## config.mk

```make
export PLATFORM = ihp-sg13g2
export DESIGN_NAME = sseg_driver_flat
export DESIGN_NICKNAME = d
export VERILOG_FILES = /design/src/rtl/sseg_pkg.sv /design/src/rtl/sseg_driver_if.sv /design/src/rtl/sseg_driver_bin2bcd.sv /design/src/rtl/sseg_driver.sv /design/src/flat_wrapper.sv
export SDC_FILE = /design/constraint.sdc
export NUM_CORES = 1
export LEC_CHECK = 0
export ABC_CLOCK_PERIOD_IN_PS = 1300
export BUFFER_PORTS_ARGS = -buffer_cell sg13g2_buf_2
export CAP_MARGIN = 20
export CORE_MARGIN = 22
export CORE_UTILIZATION = 54
export CTS_CLUSTER_SIZE = 5
export DETAILED_ROUTE_END_ITERATION = 10
export GPL_TIMING_DRIVEN = 0
export PLACE_DENSITY = 0.85
export SLEW_MARGIN = 20
export SYNTH_ARGS = -nofsm -noshare
export SYNTH_HDL_FRONTEND = slang
export SYNTH_SLANG_ARGS = --single-unit
export TNS_END_PERCENT = 50
```

## constraint.sdc

```tcl
create_clock -name clk -period 1.3 [get_ports clk]
set_clock_uncertainty 0.1 [all_clocks]
set_input_delay 0.26 -clock clk [delete_from_list [all_inputs] [get_ports clk]]
set_output_delay 0.26 -clock clk [all_outputs]
set_load 0.02 [all_outputs]
```

## src/rtl/sseg_pkg.sv

```systemverilog
`default_nettype none
// ---------------------------------------------------------------------------
// sseg_pkg : shared types and constants for the seven-segment driver. Rev 1.0
// ---------------------------------------------------------------------------
package sseg_pkg;

  typedef enum logic [1:0] {
    IDLE     = 2'd0,
    LOAD_HEX = 2'd1,
    SHIFT    = 2'd2,
    DONE     = 2'd3
  } state_t;

  localparam int                    NUM_DIGITS = 5;
  localparam logic [6:0]            BLANK_SEG  = 7'h7F;
  localparam logic [NUM_DIGITS-1:0] HEX_BLANK  = 5'b10000;

  // Active-low glyphs, bit 6 = CA ... bit 0 = CG.
  localparam logic [6:0] GLYPH_TABLE [16] = '{
    7'h01, 7'h4F, 7'h12, 7'h06, 7'h4C, 7'h24, 7'h20, 7'h0F,
    7'h00, 7'h04, 7'h08, 7'h60, 7'h31, 7'h42, 7'h30, 7'h38
  };

endpackage
`default_nettype wire

```

## src/rtl/sseg_driver_if.sv

```systemverilog
`default_nettype none
// ---------------------------------------------------------------------------
// sseg_driver_if : value/format in, display pins and busy out. Rev 1.0
// ---------------------------------------------------------------------------
interface sseg_driver_if;
  import sseg_pkg::*;

  logic [15:0]           value;
  logic                  dec;
  logic [6:0]            segments;
  logic [NUM_DIGITS-1:0] anodes;
  logic                  busy;

  modport master (output value, dec, input segments, anodes, busy);
  modport slave  (input value, dec, output segments, anodes, busy);

endinterface
`default_nettype wire

```

## src/rtl/sseg_driver_bin2bcd.sv

```systemverilog
`default_nettype none
// ---------------------------------------------------------------------------
// bin2bcd_seq : 16-bit to 5-digit BCD, one double-dabble step per cycle. Rev 1.0
// ---------------------------------------------------------------------------
module bin2bcd_seq
  import sseg_pkg::*;
(
  input  wire logic                    clk,
  input  wire logic                    rst_n,
  input  wire logic                    start,
  input  wire logic [15:0]             bin,
  output logic                         done,
  output logic [4*NUM_DIGITS-1:0]      bcd
);

  logic [15:0]               r_bin;
  logic [4*NUM_DIGITS-1:0]   r_bcd;
  logic [4*NUM_DIGITS-1:0]   w_adj;
  logic [4*NUM_DIGITS+15:0]  w_shift;
  logic [3:0]                r_step;
  logic                      r_active;

  always_comb begin
    w_adj = r_bcd;
    for (int i = 0; i < NUM_DIGITS; i++) begin
      if (r_bcd[4*i +: 4] >= 4'd5) w_adj[4*i +: 4] = r_bcd[4*i +: 4] + 4'd3;
    end
    w_shift = {w_adj, r_bin} << 1;
  end

  always_ff @(posedge clk or negedge rst_n) begin
    if (!rst_n) begin
      r_bin    <= '0;
      r_bcd    <= '0;
      r_step   <= '0;
      r_active <= 1'b0;
    end else if (start) begin
      r_bin    <= bin;
      r_bcd    <= '0;
      r_step   <= '0;
      r_active <= 1'b1;
    end else if (r_active) begin
      {r_bcd, r_bin} <= w_shift;
      r_step         <= r_step + 4'd1;
      if (r_step == 4'd15) r_active <= 1'b0;
    end
  end

  // High during the cycle whose edge performs the sixteenth step.
  assign done = r_active && (r_step == 4'd15);
  assign bcd  = r_bcd;

endmodule
`default_nettype wire

```

## src/rtl/sseg_driver.sv

```systemverilog
`default_nettype none
// ---------------------------------------------------------------------------
// sseg_driver : five-digit multiplexed seven-segment driver, hex or decimal.
// Define SSEG_DRIVER_LZ_BLANK_EN to blank decimal leading zeros. Rev 1.0
// ---------------------------------------------------------------------------
module sseg_driver
  import sseg_pkg::*;
#(
  parameter int C_REFRESH_DIV   = 1000,
  parameter bit C_SWAP_SEGMENTS = 1'b1
) (
  input  wire logic    clk,
  input  wire logic    rst_n,
  sseg_driver_if.slave bus
);

  localparam int               CNT_W    = (C_REFRESH_DIV > 1) ? $clog2(C_REFRESH_DIV) : 1;
  localparam logic [CNT_W-1:0] CNT_LAST = CNT_W'(C_REFRESH_DIV - 1);

  state_t                  r_state, w_next;
  logic [16:0]             r_capture;
  logic                    w_change, w_busy, w_start, w_cap_en, w_load_hex, w_load_dec;
  logic                    w_bcd_done;
  logic [4*NUM_DIGITS-1:0] w_bcd, r_shadow_dig;
  logic [NUM_DIGITS-1:0]   r_shadow_blank, w_dec_blank, r_anodes;
  logic [CNT_W-1:0]        r_cnt;
  logic [2:0]              r_idx;
  logic [3:0]              w_nib;
  logic [6:0]              w_glyph, w_seg, r_segments;

  assign w_change = ({bus.value, bus.dec} != r_capture);

  bin2bcd_seq u_bin2bcd (
    .clk   (clk),
    .rst_n (rst_n),
    .start (w_start),
    .bin   (bus.value),
    .done  (w_bcd_done),
    .bcd   (w_bcd)
  );

  always_ff @(posedge clk or negedge rst_n) begin
    if (!rst_n) r_state <= IDLE;
    else        r_state <= w_next;
  end

  always_comb begin
    w_next = r_state;
    case (r_state)
      IDLE:     if (w_change) w_next = bus.dec ? SHIFT : LOAD_HEX;
      LOAD_HEX: w_next = IDLE;
      SHIFT:    if (w_bcd_done) w_next = DONE;
      DONE:     w_next = IDLE;
      default:  w_next = IDLE;
    endcase
  end

  always_comb begin
    w_busy     = 1'b0;
    w_cap_en   = 1'b0;
    w_start    = 1'b0;
    w_load_hex = 1'b0;
    w_load_dec = 1'b0;
    case (r_state)
      IDLE: begin
        w_cap_en = w_change;
        w_start  = w_change & bus.dec;
      end
      LOAD_HEX: w_load_hex = 1'b1;
      SHIFT:    w_busy     = 1'b1;
      DONE: begin
        w_busy     = 1'b1;
        w_load_dec = 1'b1;
      end
      default: ;
    endcase
  end

  assign bus.busy = w_busy;

`ifdef SSEG_DRIVER_LZ_BLANK_EN
  logic w_lead;
`endif

  always_comb begin
    w_dec_blank = '0;
`ifdef SSEG_DRIVER_LZ_BLANK_EN
    // A digit is blank only if it and every digit above it are zero.
    w_lead = 1'b1;
    for (int i = NUM_DIGITS - 1; i > 0; i--) begin
      w_lead         = w_lead & (w_bcd[4*i +: 4] == 4'd0);
      w_dec_blank[i] = w_lead;
    end
`endif
  end

  always_ff @(posedge clk or negedge rst_n) begin
    if (!rst_n) begin
      r_capture      <= '0;
      r_shadow_dig   <= '0;
      r_shadow_blank <= HEX_BLANK;
    end else begin
      if (w_cap_en) r_capture <= {bus.value, bus.dec};
      if (w_load_hex) begin
        r_shadow_dig   <= {4'h0, r_capture[16:1]};
        r_shadow_blank <= HEX_BLANK;
      end else if (w_load_dec) begin
        r_shadow_dig   <= w_bcd;
        r_shadow_blank <= w_dec_blank;
      end
    end
  end

  assign w_nib   = r_shadow_dig[{r_idx, 2'b00} +: 4];
  assign w_glyph = GLYPH_TABLE[w_nib];

  always_comb begin
    w_seg = w_glyph;
    if (C_SWAP_SEGMENTS) begin
      for (int b = 0; b < 7; b++) w_seg[b] = w_glyph[6-b];
    end
  end

  always_ff @(posedge clk or negedge rst_n) begin
    if (!rst_n) begin
      r_cnt      <= '0;
      r_idx      <= '0;
      r_segments <= BLANK_SEG;
      r_anodes   <= '1;
    end else begin
      if (r_cnt == CNT_LAST) begin
        r_cnt <= '0;
        r_idx <= (r_idx == 3'(NUM_DIGITS - 1)) ? 3'd0 : r_idx + 3'd1;
      end else begin
        r_cnt <= r_cnt + CNT_W'(1);
      end
      if (r_shadow_blank[r_idx]) begin
        r_segments <= BLANK_SEG;
        r_anodes   <= '1;
      end else begin
        r_segments <= w_seg;
        r_anodes   <= ~(NUM_DIGITS'(1) << r_idx);
      end
    end
  end

  assign bus.segments = r_segments;
  assign bus.anodes   = r_anodes;

endmodule
`default_nettype wire

```

## src/flat_wrapper.sv

```systemverilog
// flat-port wrapper written by rule: the top's interface ports become plain ports
module sseg_driver_flat import sseg_pkg::*;
#(
  parameter int C_REFRESH_DIV   = 1000,
  parameter bit C_SWAP_SEGMENTS = 1'b1
)
  (clk, rst_n, bus_value, bus_dec, bus_segments, bus_anodes, bus_busy);
  sseg_driver_if bus_i ();
  input  wire logic clk;
  input  wire logic rst_n;
  input wire logic [$bits(bus_i.value)-1:0] bus_value;
  input wire logic [$bits(bus_i.dec)-1:0] bus_dec;
  output wire logic [$bits(bus_i.segments)-1:0] bus_segments;
  output wire logic [$bits(bus_i.anodes)-1:0] bus_anodes;
  output wire logic [$bits(bus_i.busy)-1:0] bus_busy;
  assign bus_i.value = bus_value;
  assign bus_i.dec = bus_dec;
  assign bus_segments = bus_i.segments;
  assign bus_anodes = bus_i.anodes;
  assign bus_busy = bus_i.busy;
  sseg_driver #(.C_REFRESH_DIV(C_REFRESH_DIV), .C_SWAP_SEGMENTS(C_SWAP_SEGMENTS)) u_core (.clk(clk), .rst_n(rst_n), .bus(bus_i));
endmodule
```

==> results by group, run 1 <==
Run status
  – Status: finished with violations
  – Violated checks: max-fanout violations, negative setup slack

Yosys
  – Top-count cell post-synth: dfrbpq_1
  – Yosys cell types: 29
  – Synth top area cells: dfrbpq_1, mux2_1, nor2_1
  – Synth Instances: 546
  – Area fraction of the dominant cell type after synthesis: 0.536
  – Commonest cells in the netlist: dfrbpq_1, nor2_1, a21oi_1, mux2_1, inv_1
  – Most used flip-flop cell after synthesis: dfrbpq_1
  – Synthesized cell area: 9700 um2
  – Top cell type by total area after synthesis: dfrbpq_1
  – Sequential area share after synthesis: 0.536
  – Yosys warning count: 1
  – Flops & latches, synth: roughly 110
  – Syn Nets: 565
  – Syn Area/Cell: 17.8 um2

Timing
  – Tightest Pin Transition: between 200 and 300 ps
  – Post-route minimum period: 1580 ps
  – Max-slew violations: 0
  – Hold WS: 28.5 ps
  – Hold Fails Final Rpt: 0
  – # setup viols final: 63
  – PnR worst setup slack: -277 ps
  – Max-fanout violation count: 1
  – Setup_tns: -12780 ps
  – Period utilisation layout: 1.21
  – Slew HR: 0.896
  – RSZ-0062 raised after global routing: yes
  – Fmax: 0.634 GHz

Clock tree
  – CTS root buf: buf_4
  – CTS tree: done
  – Clk Latency, worst-skew pair: 340 ps
  – Max clock buf depth: 2
  – Hold Buf Count CTS: 0
  – CTS Sinks: 106
  – Clock transition at path regs: 40 ps
  – CTS buffer count: 17
  – H-tree depth: 4

Detailed routing
  – DRT iter0 DRCs: between 300 and 400
  – Number of vias per cell: 6.56
  – Post-DR wirelength/cell: between 20 and 30 um
  – Pre-Repair DR Iteration Count: 4
  – DRC Markers: 0
  – Vias: 4453
  – Antenna-violating nets left: 0
  – DR WL Metal4: 1.37 mm
  – Metal3 WL: 7.97 mm
  – Routed wire length: 19.8 mm
  – WL Metal2: 10.4 mm

Layout
  – Filler instances: 774
  – Fin nets: just under 700
  – Post-Layout Inst Area: between 10000 and 15000 um2
  – Area grow syn2layout: 17.9%
  – Multi-input combinational cell area: 4080 um2
  – Sequential Area: 5220 um2
  – ANT cells: 0
  – Post-route core utilization: 0.645
  – Share of cells above drive strength 1: 0.177

Global route
  – Initial antenna violation count: 0
  – GRT Util Overall: 0.0856
  – Global-route wire length before repair: between 30 and 40 mm
  – Largest net degree at the start of global routing: 17
  – Via count of the first global-routing pass: 4343
  – GRT overflow: 0

Worst setup path
  – CP arrival: 1700 ps
  – Critical path data required time: 1420 ps
  – Crit path kind: reg -> reg
  – Crit start category: flip-flop
  – CP Max Fanout: 8
  – Worst Setup End Kind: flip-flop

Flow run
  – Max-capacitance violation count: 0

Placement
  – Buffers added on ports: 31
  – Gpl congestion: 0.470
  – Area after DPL: 10300 um2
  – DP Wirelength: 13.9 mm

Pwr
  – Static Leak: 490 nW
  – Final total power: 12.9 mW
  – PD cells: 1130 nW/um2
  – Peak supply drop: 0.0154 V

Floorplanning
  – Initial Util: 0.547
  – Horiz. Die Dim: ~180 um
  – Die ar.: 31700 um2
  – Core outline area: 17700 um2
  – IO Pins: 32
  – Chip height: approximately 180 um
  – Row count: 35
  – N_taps: 0

Worst hold path
  – Hold/Removal Path Class: in -> reg
[per-layer routing]
| layer | share of wire | track usage | vias to the layer above |
|---|---|---|---|
| Metal4 | 0.069 | 0.00522 | 2 |
| Metal5 | 0.00010 | 0 | - |
| Metal1 | - | - | 2184 |
| Metal3 | 0.40 | 0.122 | 210 |
| Metal2 | 0.53 | 0.229 | 2057 |
[area by class of cell]
| type | count | area share |
|---|---|---|
| clock inverters | 6 | 0.00286 |
| flip-flops and latches | 106 | 0.456 |
| repair buffers | 114 | 0.105 |
| inverters | 32 | 0.0155 |
| clock buffers | 17 | 0.0343 |
| multi-input cells | 366 | 0.356 |
| plain buffers | 38 | 0.0300 |
[kinds of logic (layout without fill, tap and decap cells)]
group	after synthesis	count (layout)	synth area share
flops	106	106	0.536
mux	56	56	0.105
buf+inv	74	207	0.0571
compound gates	108	108	0.109
simple gates	168	168	0.143
xor+xnor	34	34	0.0509
[cells in the final DEF (no fill, tap or decap), drive strengths merged, types with 9 or more instances in the layout]
master / count
a21oi: 57
inv: 38
nand3: 13
a221oi: 9
buf: 169
nand2b: 11
xnor2: 13
and2: 15
o21ai: 30
mux2: 56
nand2: 25
dfrbpq: 106
xor2: 21
nor2: 77
[critical path: stages (launching register included)]
cell      delay [ps]
dfrbpq_2         200
xor2_1           120
nor4_2           190
nand4_1          200
o21ai_1          190
nor2_1            70
buf_4            100
buf_8             80
buf_16            80
mux2_1           130
[through the flow]
stage,instances,setup slack [ps]
after floorplan,546,-89.3
after global placement,577,-575
after detailed placement,621,-614
after CTS,680,-204
after global routing,679,-359
final,679,-277
[final timing paths]
path                                      from                          to  slack (ps)  cells after the start
setup / recovery           u_core.r_capture[0]  u_core.u_bin2bcd.r_bin[15]        -280                      9
hold / removal                    bus_value[2]   u_core.u_bin2bcd.r_bin[2]          30                      2
setup reg to reg           u_core.r_capture[0]  u_core.u_bin2bcd.r_bin[15]        -280                      9
hold reg to reg                u_core.r_idx[0]        u_core.bus.anodes[4]         170                      1
max in group asynchronous                rst_n     u_core.u_bin2bcd.bcd[4]         330                      4
min in group asynchronous                rst_n     u_core.r_shadow_dig[18]         180                      2
[registers in the layout (all words and copies together), names as in the netlist]
name	flops
u_core.r_idx	3
u_core.r_shadow_blank	1
u_core.u_bin2bcd.r_active	1
u_core.bus.segments	7
u_core.bus.anodes	5
u_core.u_bin2bcd.bcd	20
u_core.u_bin2bcd.r_bin	16
u_core.r_state	2
u_core.r_shadow_dig	20
u_core.r_capture	17
u_core.r_cnt	10
u_core.u_bin2bcd.r_step	4
[power by group]
| group | internal (mW) | switching [mW] | total, mW |
|---|---|---|---|
| Sequential | 6.19 | 0.561 | 6.75 |
| Clock | 0.944 | 0.767 | 1.71 |
| Combinational | 2.15 | 2.28 | 4.43 |
| Total | 9.29 | 3.61 | 12.9 |
[what timing repair did]
item,CTS,global route
pin swaps,16,14
resized for setup,65,24
setup buffers,43,5
setup endpoints to repair,59,67
No activity file was read; power rests on OpenSTA's default activity.
==> run 2, diff against run 1 <==
Settings changed: CTS_CLUSTER_DIAMETER from default to 50, TNS_END_PERCENT 50 to 30.
==> results by group, run 2 (synthesis gave the netlist of run 1 again) <==
Run status
  – Status: finished with violations (unchanged)
  – Violated checks: max-fanout violations, negative setup slack (unchanged)

Worst hold path
  – Hold Crit Depth: 2 (unchanged)
  – Hold/Removal Path Class: in -> reg (unchanged)

Clock tree
  – Hold Buf Count CTS: 0 (unchanged)
  – H-tree depth: 4 (unchanged)
  – Clock transition at path regs: 40 ps (about the same)
  – Clk Latency, worst-skew pair: 340 ps (about the same)
  – CTS Sinks: 106 (unchanged)
  – CTS tree: done (unchanged)
  – CTS buffer count: 17 (unchanged)
  – Max clock buf depth: 2 (unchanged)
  – CTS root buf: buf_4 (unchanged)

Floorplanning
  – Chip height: 178 um (unchanged)
  – Horiz. Die Dim: 178 um (unchanged)
  – Die ar.: 31700 um2 (unchanged)
  – Row count: 35 (unchanged)
  – IO Pins: 32 (unchanged)
  – Core outline area: 17700 um2 (unchanged)
  – N_taps: 0 (unchanged)
  – Initial Util: 0.547 (unchanged)

Layout
  – Filler instances: 787 (was 774)
  – Post-route core utilization: 0.636 (was 0.645)
  – Share of cells above drive strength 1: 0.174 (was 0.177)
  – Fin cells: 667 (was 679)
  – Commonest non-fill, non-tap cell in the layout: dfrbpq_1 (unchanged)
  – Area grow syn2layout: 16.3% (was 17.9%)
  – ANT cells: 0 (unchanged)
  – Commonest non-fill, non-tap cells in the layout: dfrbpq_1, buf_1, nor2_1 (unchanged)
  – Fin nets: 682 (was 694)

Global route
  – GRT Util Overall: 0.0835 (was 0.0856)
  – Global-route wire length before repair: 29.8 mm (was 30.4 mm)
  – Initial antenna violation count: 0 (unchanged)
  – Via count of the first global-routing pass: 4292 (was 4343)
  – Largest net degree at the start of global routing: 17 (unchanged)
  – GRT overflow: 0 (unchanged)

Worst setup path
  – Critical path data required time: 1420 ps (about the same)
  – CP arrival: 1760 ps (was 1700 ps)
  – Worst Setup End Kind: flip-flop (unchanged)
  – CP Max Fanout: 8 (unchanged)
  – Crit start category: flip-flop (unchanged)
  – Worst path max stage delay: 240 ps (was 200 ps)
  – R2R cell count: 9 (unchanged)
  – CP cell instances: xor2_1 -> nor4_2 -> nand4_1 -> o21ai_1 -> nor2_1 -> buf_4 -> buf_8 -> buf_16 -> mux2_1 (unchanged)
  – Slowest CP cell: nand4_1 (was dfrbpq_2)
  – Crit path kind: reg -> reg (unchanged)

Timing
  – Period utilisation layout: 1.26 (was 1.21)
  – Max-fanout violation count: 1 (unchanged)
  – Fmax: 0.609 GHz (was 0.634 GHz)
  – # setup viols final: 61 (was 63)
  – Post-route minimum period: 1640 ps (was 1580 ps)
  – Hold Fails Final Rpt: 0 (unchanged)
  – PnR worst setup slack: -341 ps (was -277 ps)
  – Tightest Pin Transition: 256 ps (was 260 ps)
  – RSZ-0062 raised after global routing: yes (unchanged)
  – Slew HR: 0.898 (was 0.896)
  – Max-slew violations: 0 (unchanged)

Placement
  – Buffers added on ports: 31 (unchanged)
  – DP Wirelength: 13.9 mm (unchanged)
  – Placed Cells: 621 (unchanged)
  – Gpl congestion: 0.470 (unchanged)

Detailed routing
  – Routed wire length: 19.3 mm (was 19.8 mm)
  – Pre-Repair DR Iteration Count: 4 (unchanged)
  – Post-DR wirelength/cell: 28.9 um (was 29.1 um)
  – Vias: 4413 (was 4453)
  – Number of vias per cell: 6.62 (was 6.56)
  – DRC Markers: 0 (unchanged)
  – Antenna-violating nets left: 0 (unchanged)
  – DRT iter0 DRCs: 290 (was 334)

Pwr
  – Static Leak: 496 nW (was 490 nW)
  – PD cells: 1140 nW/um2 (was 1130 nW/um2)
  – Peak supply drop: 0.0118 V (was 0.0154 V)

Flow run
  – Max-capacitance violation count: 0 (unchanged)
-- run 2: cell types whose count changed in the layout (fill, tap and decap cells not counted), sizes merged --
| cell | delta |
|---|---|
| buf | -12 |
-- run 2: stage by stage --
step	setup TNS, ps	cell area [um2]	worst slack (ps)	total power [mW]	hold WS (ps)
after floorplan	-3150	9700	-89.3	9.38	169
after global placement	-76780	9980	-575	10.2	180
after detailed placement	-29560	10300	-614	10.5	184
after CTS	-9860	11200	-204	12.6	15.5
after global routing	-20910	11300	-399	13.4	6.05
final	-17380	11300	-341	12.9	28.3
-- run 2: what timing repair did --
action	CTS	global route
hold endpoints to repair	0	0
resized for setup	56	20
endpoints found under the setup margin	59	64
setup buffers	24	4
pin swaps	15	13
-- run 2: metal layers --
metal / wire length, um / vias to the layer above / GRT usage
Metal5: 0 / - / 0
Metal4: 1370 / 0 / 0.00537
Metal3: 7800 / 217 / 0.120
Metal2: 10100 / 2037 / 0.222
Metal1: - / 2159 / -
-- run 2: layout make-up --
cell class                      instances  area, um2  share of cell area
Clock inverter                          6       32.7             0.00290
Buffer                                 42        381              0.0338
Timing Repair Buffer                   98       1020              0.0901
Inverter                               32        178              0.0158
Sequential cell                       106       5210               0.463
Multi-Input combinational cell        366       4060               0.360
Clock buffer                           17        392              0.0348
-- run 2: worst max-delay path, delay by kind of cell, from the launching register on --
kind            cells  cell delay [ps]
compound gates      1              200
simple gates        3              520
buf+inv             3              270
mux                 1              130
xor+xnor            1              110
flops               1              190
-- run 2: final timing paths --
path	startpoint	endpoint	slack (ps)
worst min-delay path	bus_value[2]	u_core.u_bin2bcd.r_bin[2]	30
max in group asynchronous	rst_n	u_core.u_bin2bcd.bcd[6]	310
worst max-delay path	u_core.r_capture[7]	u_core.u_bin2bcd.r_bin[15]	-340
min in group asynchronous	rst_n	u_core.r_shadow_dig[18]	180
worst max register to register	u_core.r_capture[7]	u_core.u_bin2bcd.r_bin[15]	-340
worst min register to register	u_core.r_cnt[0]	u_core.r_cnt[0]	170
-- run 2: power by group --
group,switching [mW],internal (mW),total (mW)
clock,0.760,0.944,1.70
sequential,0.559,6.19,6.75
combinational,2.26,2.15,4.41
==> run 3, diff against run 2 <==
Settings changed: CORE_MARGIN 22 to default, PLACE_DENSITY 0.85 to 0.78.
==> results by group, run 3 (synthesis gave the netlist of run 1 again) <==
Floorplanning
  – N_taps: 0 (unchanged)
  – Core outline area: 17700 um2 (about the same)
  – Die ar.: 28600 um2 (was 31700 um2)
  – Initial Util: 0.549 (was 0.547)
  – Horiz. Die Dim: 169 um (was 178 um)
  – IO Pins: 32 (unchanged)
  – Chip height: 169 um (was 178 um)
  – Row count: 35 (unchanged)

Worst setup path
  – Most common cell on crit path: buf_8
  – Worst path max stage delay: 200 ps (was 240 ps)
  – Slowest CP cell: dfrbpq_2 (was nand4_1)
  – Critical path buffers and inverters: 3 (unchanged)
  – Worst Setup End Kind: flip-flop (unchanged)
  – CP Max Fanout: 8 (unchanged)
  – CP arrival: 1710 ps (was 1760 ps)
  – CP cell instances: xor2_1 -> nor4_2 -> nand4_1 -> o21ai_1 -> buf_1 -> buf_8 -> buf_8 -> mux2_1 (was xor2_1 -> nor4_2 -> nand4_1 -> o21ai_1 -> nor2_1 -> buf_4 -> buf_8 -> buf_16 -> mux2_1)
  – Crit start category: flip-flop (unchanged)
  – R2R cell count: 8 (was 9)
  – Critical path data required time: 1420 ps (about the same)
  – R2R Setup Slk: -290 ps (was -340 ps)
  – Worst reg2reg endpoint: u_core.r_capture[13] (was u_core.u_bin2bcd.r_bin[15])
  – FF-to-FF Start: u_core.r_capture[12] (was u_core.r_capture[7])
  – Critical path's top delay family: simple AND/OR/NAND/NOR gates (unchanged)
  – Crit path kind: reg -> reg (unchanged)

Layout
  – Post-Layout Inst Area: 11200 um2 (was 11300 um2)
  – Share of cells above drive strength 1: 0.160 (was 0.174)
  – Fin nets: 677 (was 682)
  – Commonest non-fill, non-tap cell in the layout: dfrbpq_1 (unchanged)
  – Area grow syn2layout: 15.8% (was 16.3%)
  – Commonest non-fill, non-tap cells in the layout: dfrbpq_1, nor2_1, buf_1 (was dfrbpq_1, buf_1, nor2_1)
  – ANT cells: 0 (unchanged)
  – Filler instances: 837 (was 787)

Placement
  – Buffers added on ports: 31 (unchanged)
  – Area after DPL: 10300 um2 (about the same)
  – DP Wirelength: 13.2 mm (was 13.9 mm)
  – Post-place setup slack: -591 ps (was -614 ps)
  – Gpl congestion: 0.485 (was 0.470)

Flow run
  – Max-capacitance violation count: 0 (unchanged)

Clock tree
  – Clk Latency, worst-skew pair: 340 ps (about the same)
  – Clock transition at path regs: 40 ps (about the same)
  – Max clock buf depth: 2 (unchanged)
  – CTS tree: done (unchanged)
  – CTS buffer count: 17 (unchanged)
  – H-tree depth: 4 (unchanged)
  – CTS root buf: buf_4 (unchanged)
  – Hold Buf Count CTS: 0 (unchanged)
  – CTS Sinks: 106 (unchanged)

Detailed routing
  – Antenna-violating nets left: 0 (unchanged)
  – DRT iter0 DRCs: 221 (was 290)
  – DRC Markers: 0 (unchanged)
  – Post-DR wirelength/cell: 27.2 um (was 28.9 um)
  – Pre-Repair DR Iteration Count: 4 (unchanged)
  – Vias: 4232 (was 4413)
  – Routed wire length: 18.0 mm (was 19.3 mm)
  – Number of vias per cell: 6.39 (was 6.62)

Timing
  – RSZ-0062 raised after global routing: yes (unchanged)
  – Max-slew violations: 0 (unchanged)
  – Fmax: 0.630 GHz (was 0.609 GHz)
  – PnR worst setup slack: -287 ps (was -341 ps)
  – Hold WS: 32.7 ps (was 28.3 ps)
  – Post-route minimum period: 1590 ps (was 1640 ps)
  – Hold Fails Final Rpt: 0 (unchanged)
  – Tightest Pin Transition: 393 ps (was 256 ps)
  – # setup viols final: 59 (was 61)
  – Slew HR: 0.843 (was 0.898)
  – Period utilisation layout: 1.22 (was 1.26)
  – Max-fanout violation count: 1 (unchanged)
  – Setup_tns: -13120 ps (was -17380 ps)

Run status
  – Status: finished with violations (unchanged)
  – Violated checks: max-fanout violations, negative setup slack (unchanged)

Pwr
  – PD cells: 1130 nW/um2 (was 1140 nW/um2)
  – Static Leak: 482 nW (was 496 nW)
  – Peak supply drop: 0.0163 V (was 0.0118 V)
  – Final total power: 12.7 mW (was 12.9 mW)

Global route
  – Initial antenna violation count: 0 (unchanged)
  – GRT Util Overall: 0.0879 (was 0.0835)
  – GRT overflow: 0 (unchanged)
  – Largest net degree at the start of global routing: 17 (unchanged)
  – Via count of the first global-routing pass: 4272 (was 4292)
  – Global-route wire length before repair: 28.5 mm (was 29.8 mm)

Worst hold path
  – Hold Path End: u_core.r_capture[16] (was u_core.u_bin2bcd.r_bin[2])
  – Hold Crit Depth: 2 (unchanged)
  – Hold/Removal Path Class: in -> reg (unchanged)
  – Min-delay src: bus_value[15] (was bus_value[2])
[run 3: final cells by class]
class | count | area (um2) | area share
Buffer | 42 | 412 | 0.0367
Clock buffer | 17 | 392 | 0.0349
Clock inverter | 6 | 32.7 | 0.00291
Inverter | 32 | 176 | 0.0157
Multi-Input combinational cell | 366 | 4030 | 0.359
Sequential cell | 106 | 5210 | 0.464
Timing Repair Buffer | 93 | 973 | 0.0866
[run 3: worst max path at each step]
stage | start | end | depth (start not counted)
detailed placement | bus_value[11] | u_core.u_bin2bcd.r_bin[13] | 10
global route | u_core.r_capture[12] | u_core.u_bin2bcd.r_bin[13] | 9
floorplan | bus_value[11] | u_core.u_bin2bcd.r_bin[0] | 8
global placement | rst_n | u_core.r_cnt[6] | 1
finish | u_core.r_capture[12] | u_core.r_capture[13] | 8
CTS | u_core.r_capture[13] | u_core.u_bin2bcd.r_bin[13] | 9
[run 3: what timing repair did]
action                     4_1_cts  5_1_grt
setup endpoints to repair       60       66
resized for setup               57       12
setup buffers                   13        3
pin swaps                       13        5
[run 3: through the flow]
step,std cells,util
after floorplan,546,-
after CTS,659,0.633
after detailed placement,623,0.584
after global placement,577,0.565
final,662,0.636
after global routing,662,0.636
[run 3: where the power goes]
part	internal [mW]	switching, mW
sequential	6.19	0.527
clock	0.943	0.777
combinational	2.14	2.15
total	9.28	3.46
[run 3: layer usage]
layer	track usage	routed length (um)	part of all wire	vias up
Metal5	0	0	0	-
Metal4	0.00385	975	0.054	0
Metal2	0.230	9440	0.52	1930
Metal1	-	-	-	2155
Metal3	0.130	7590	0.42	147
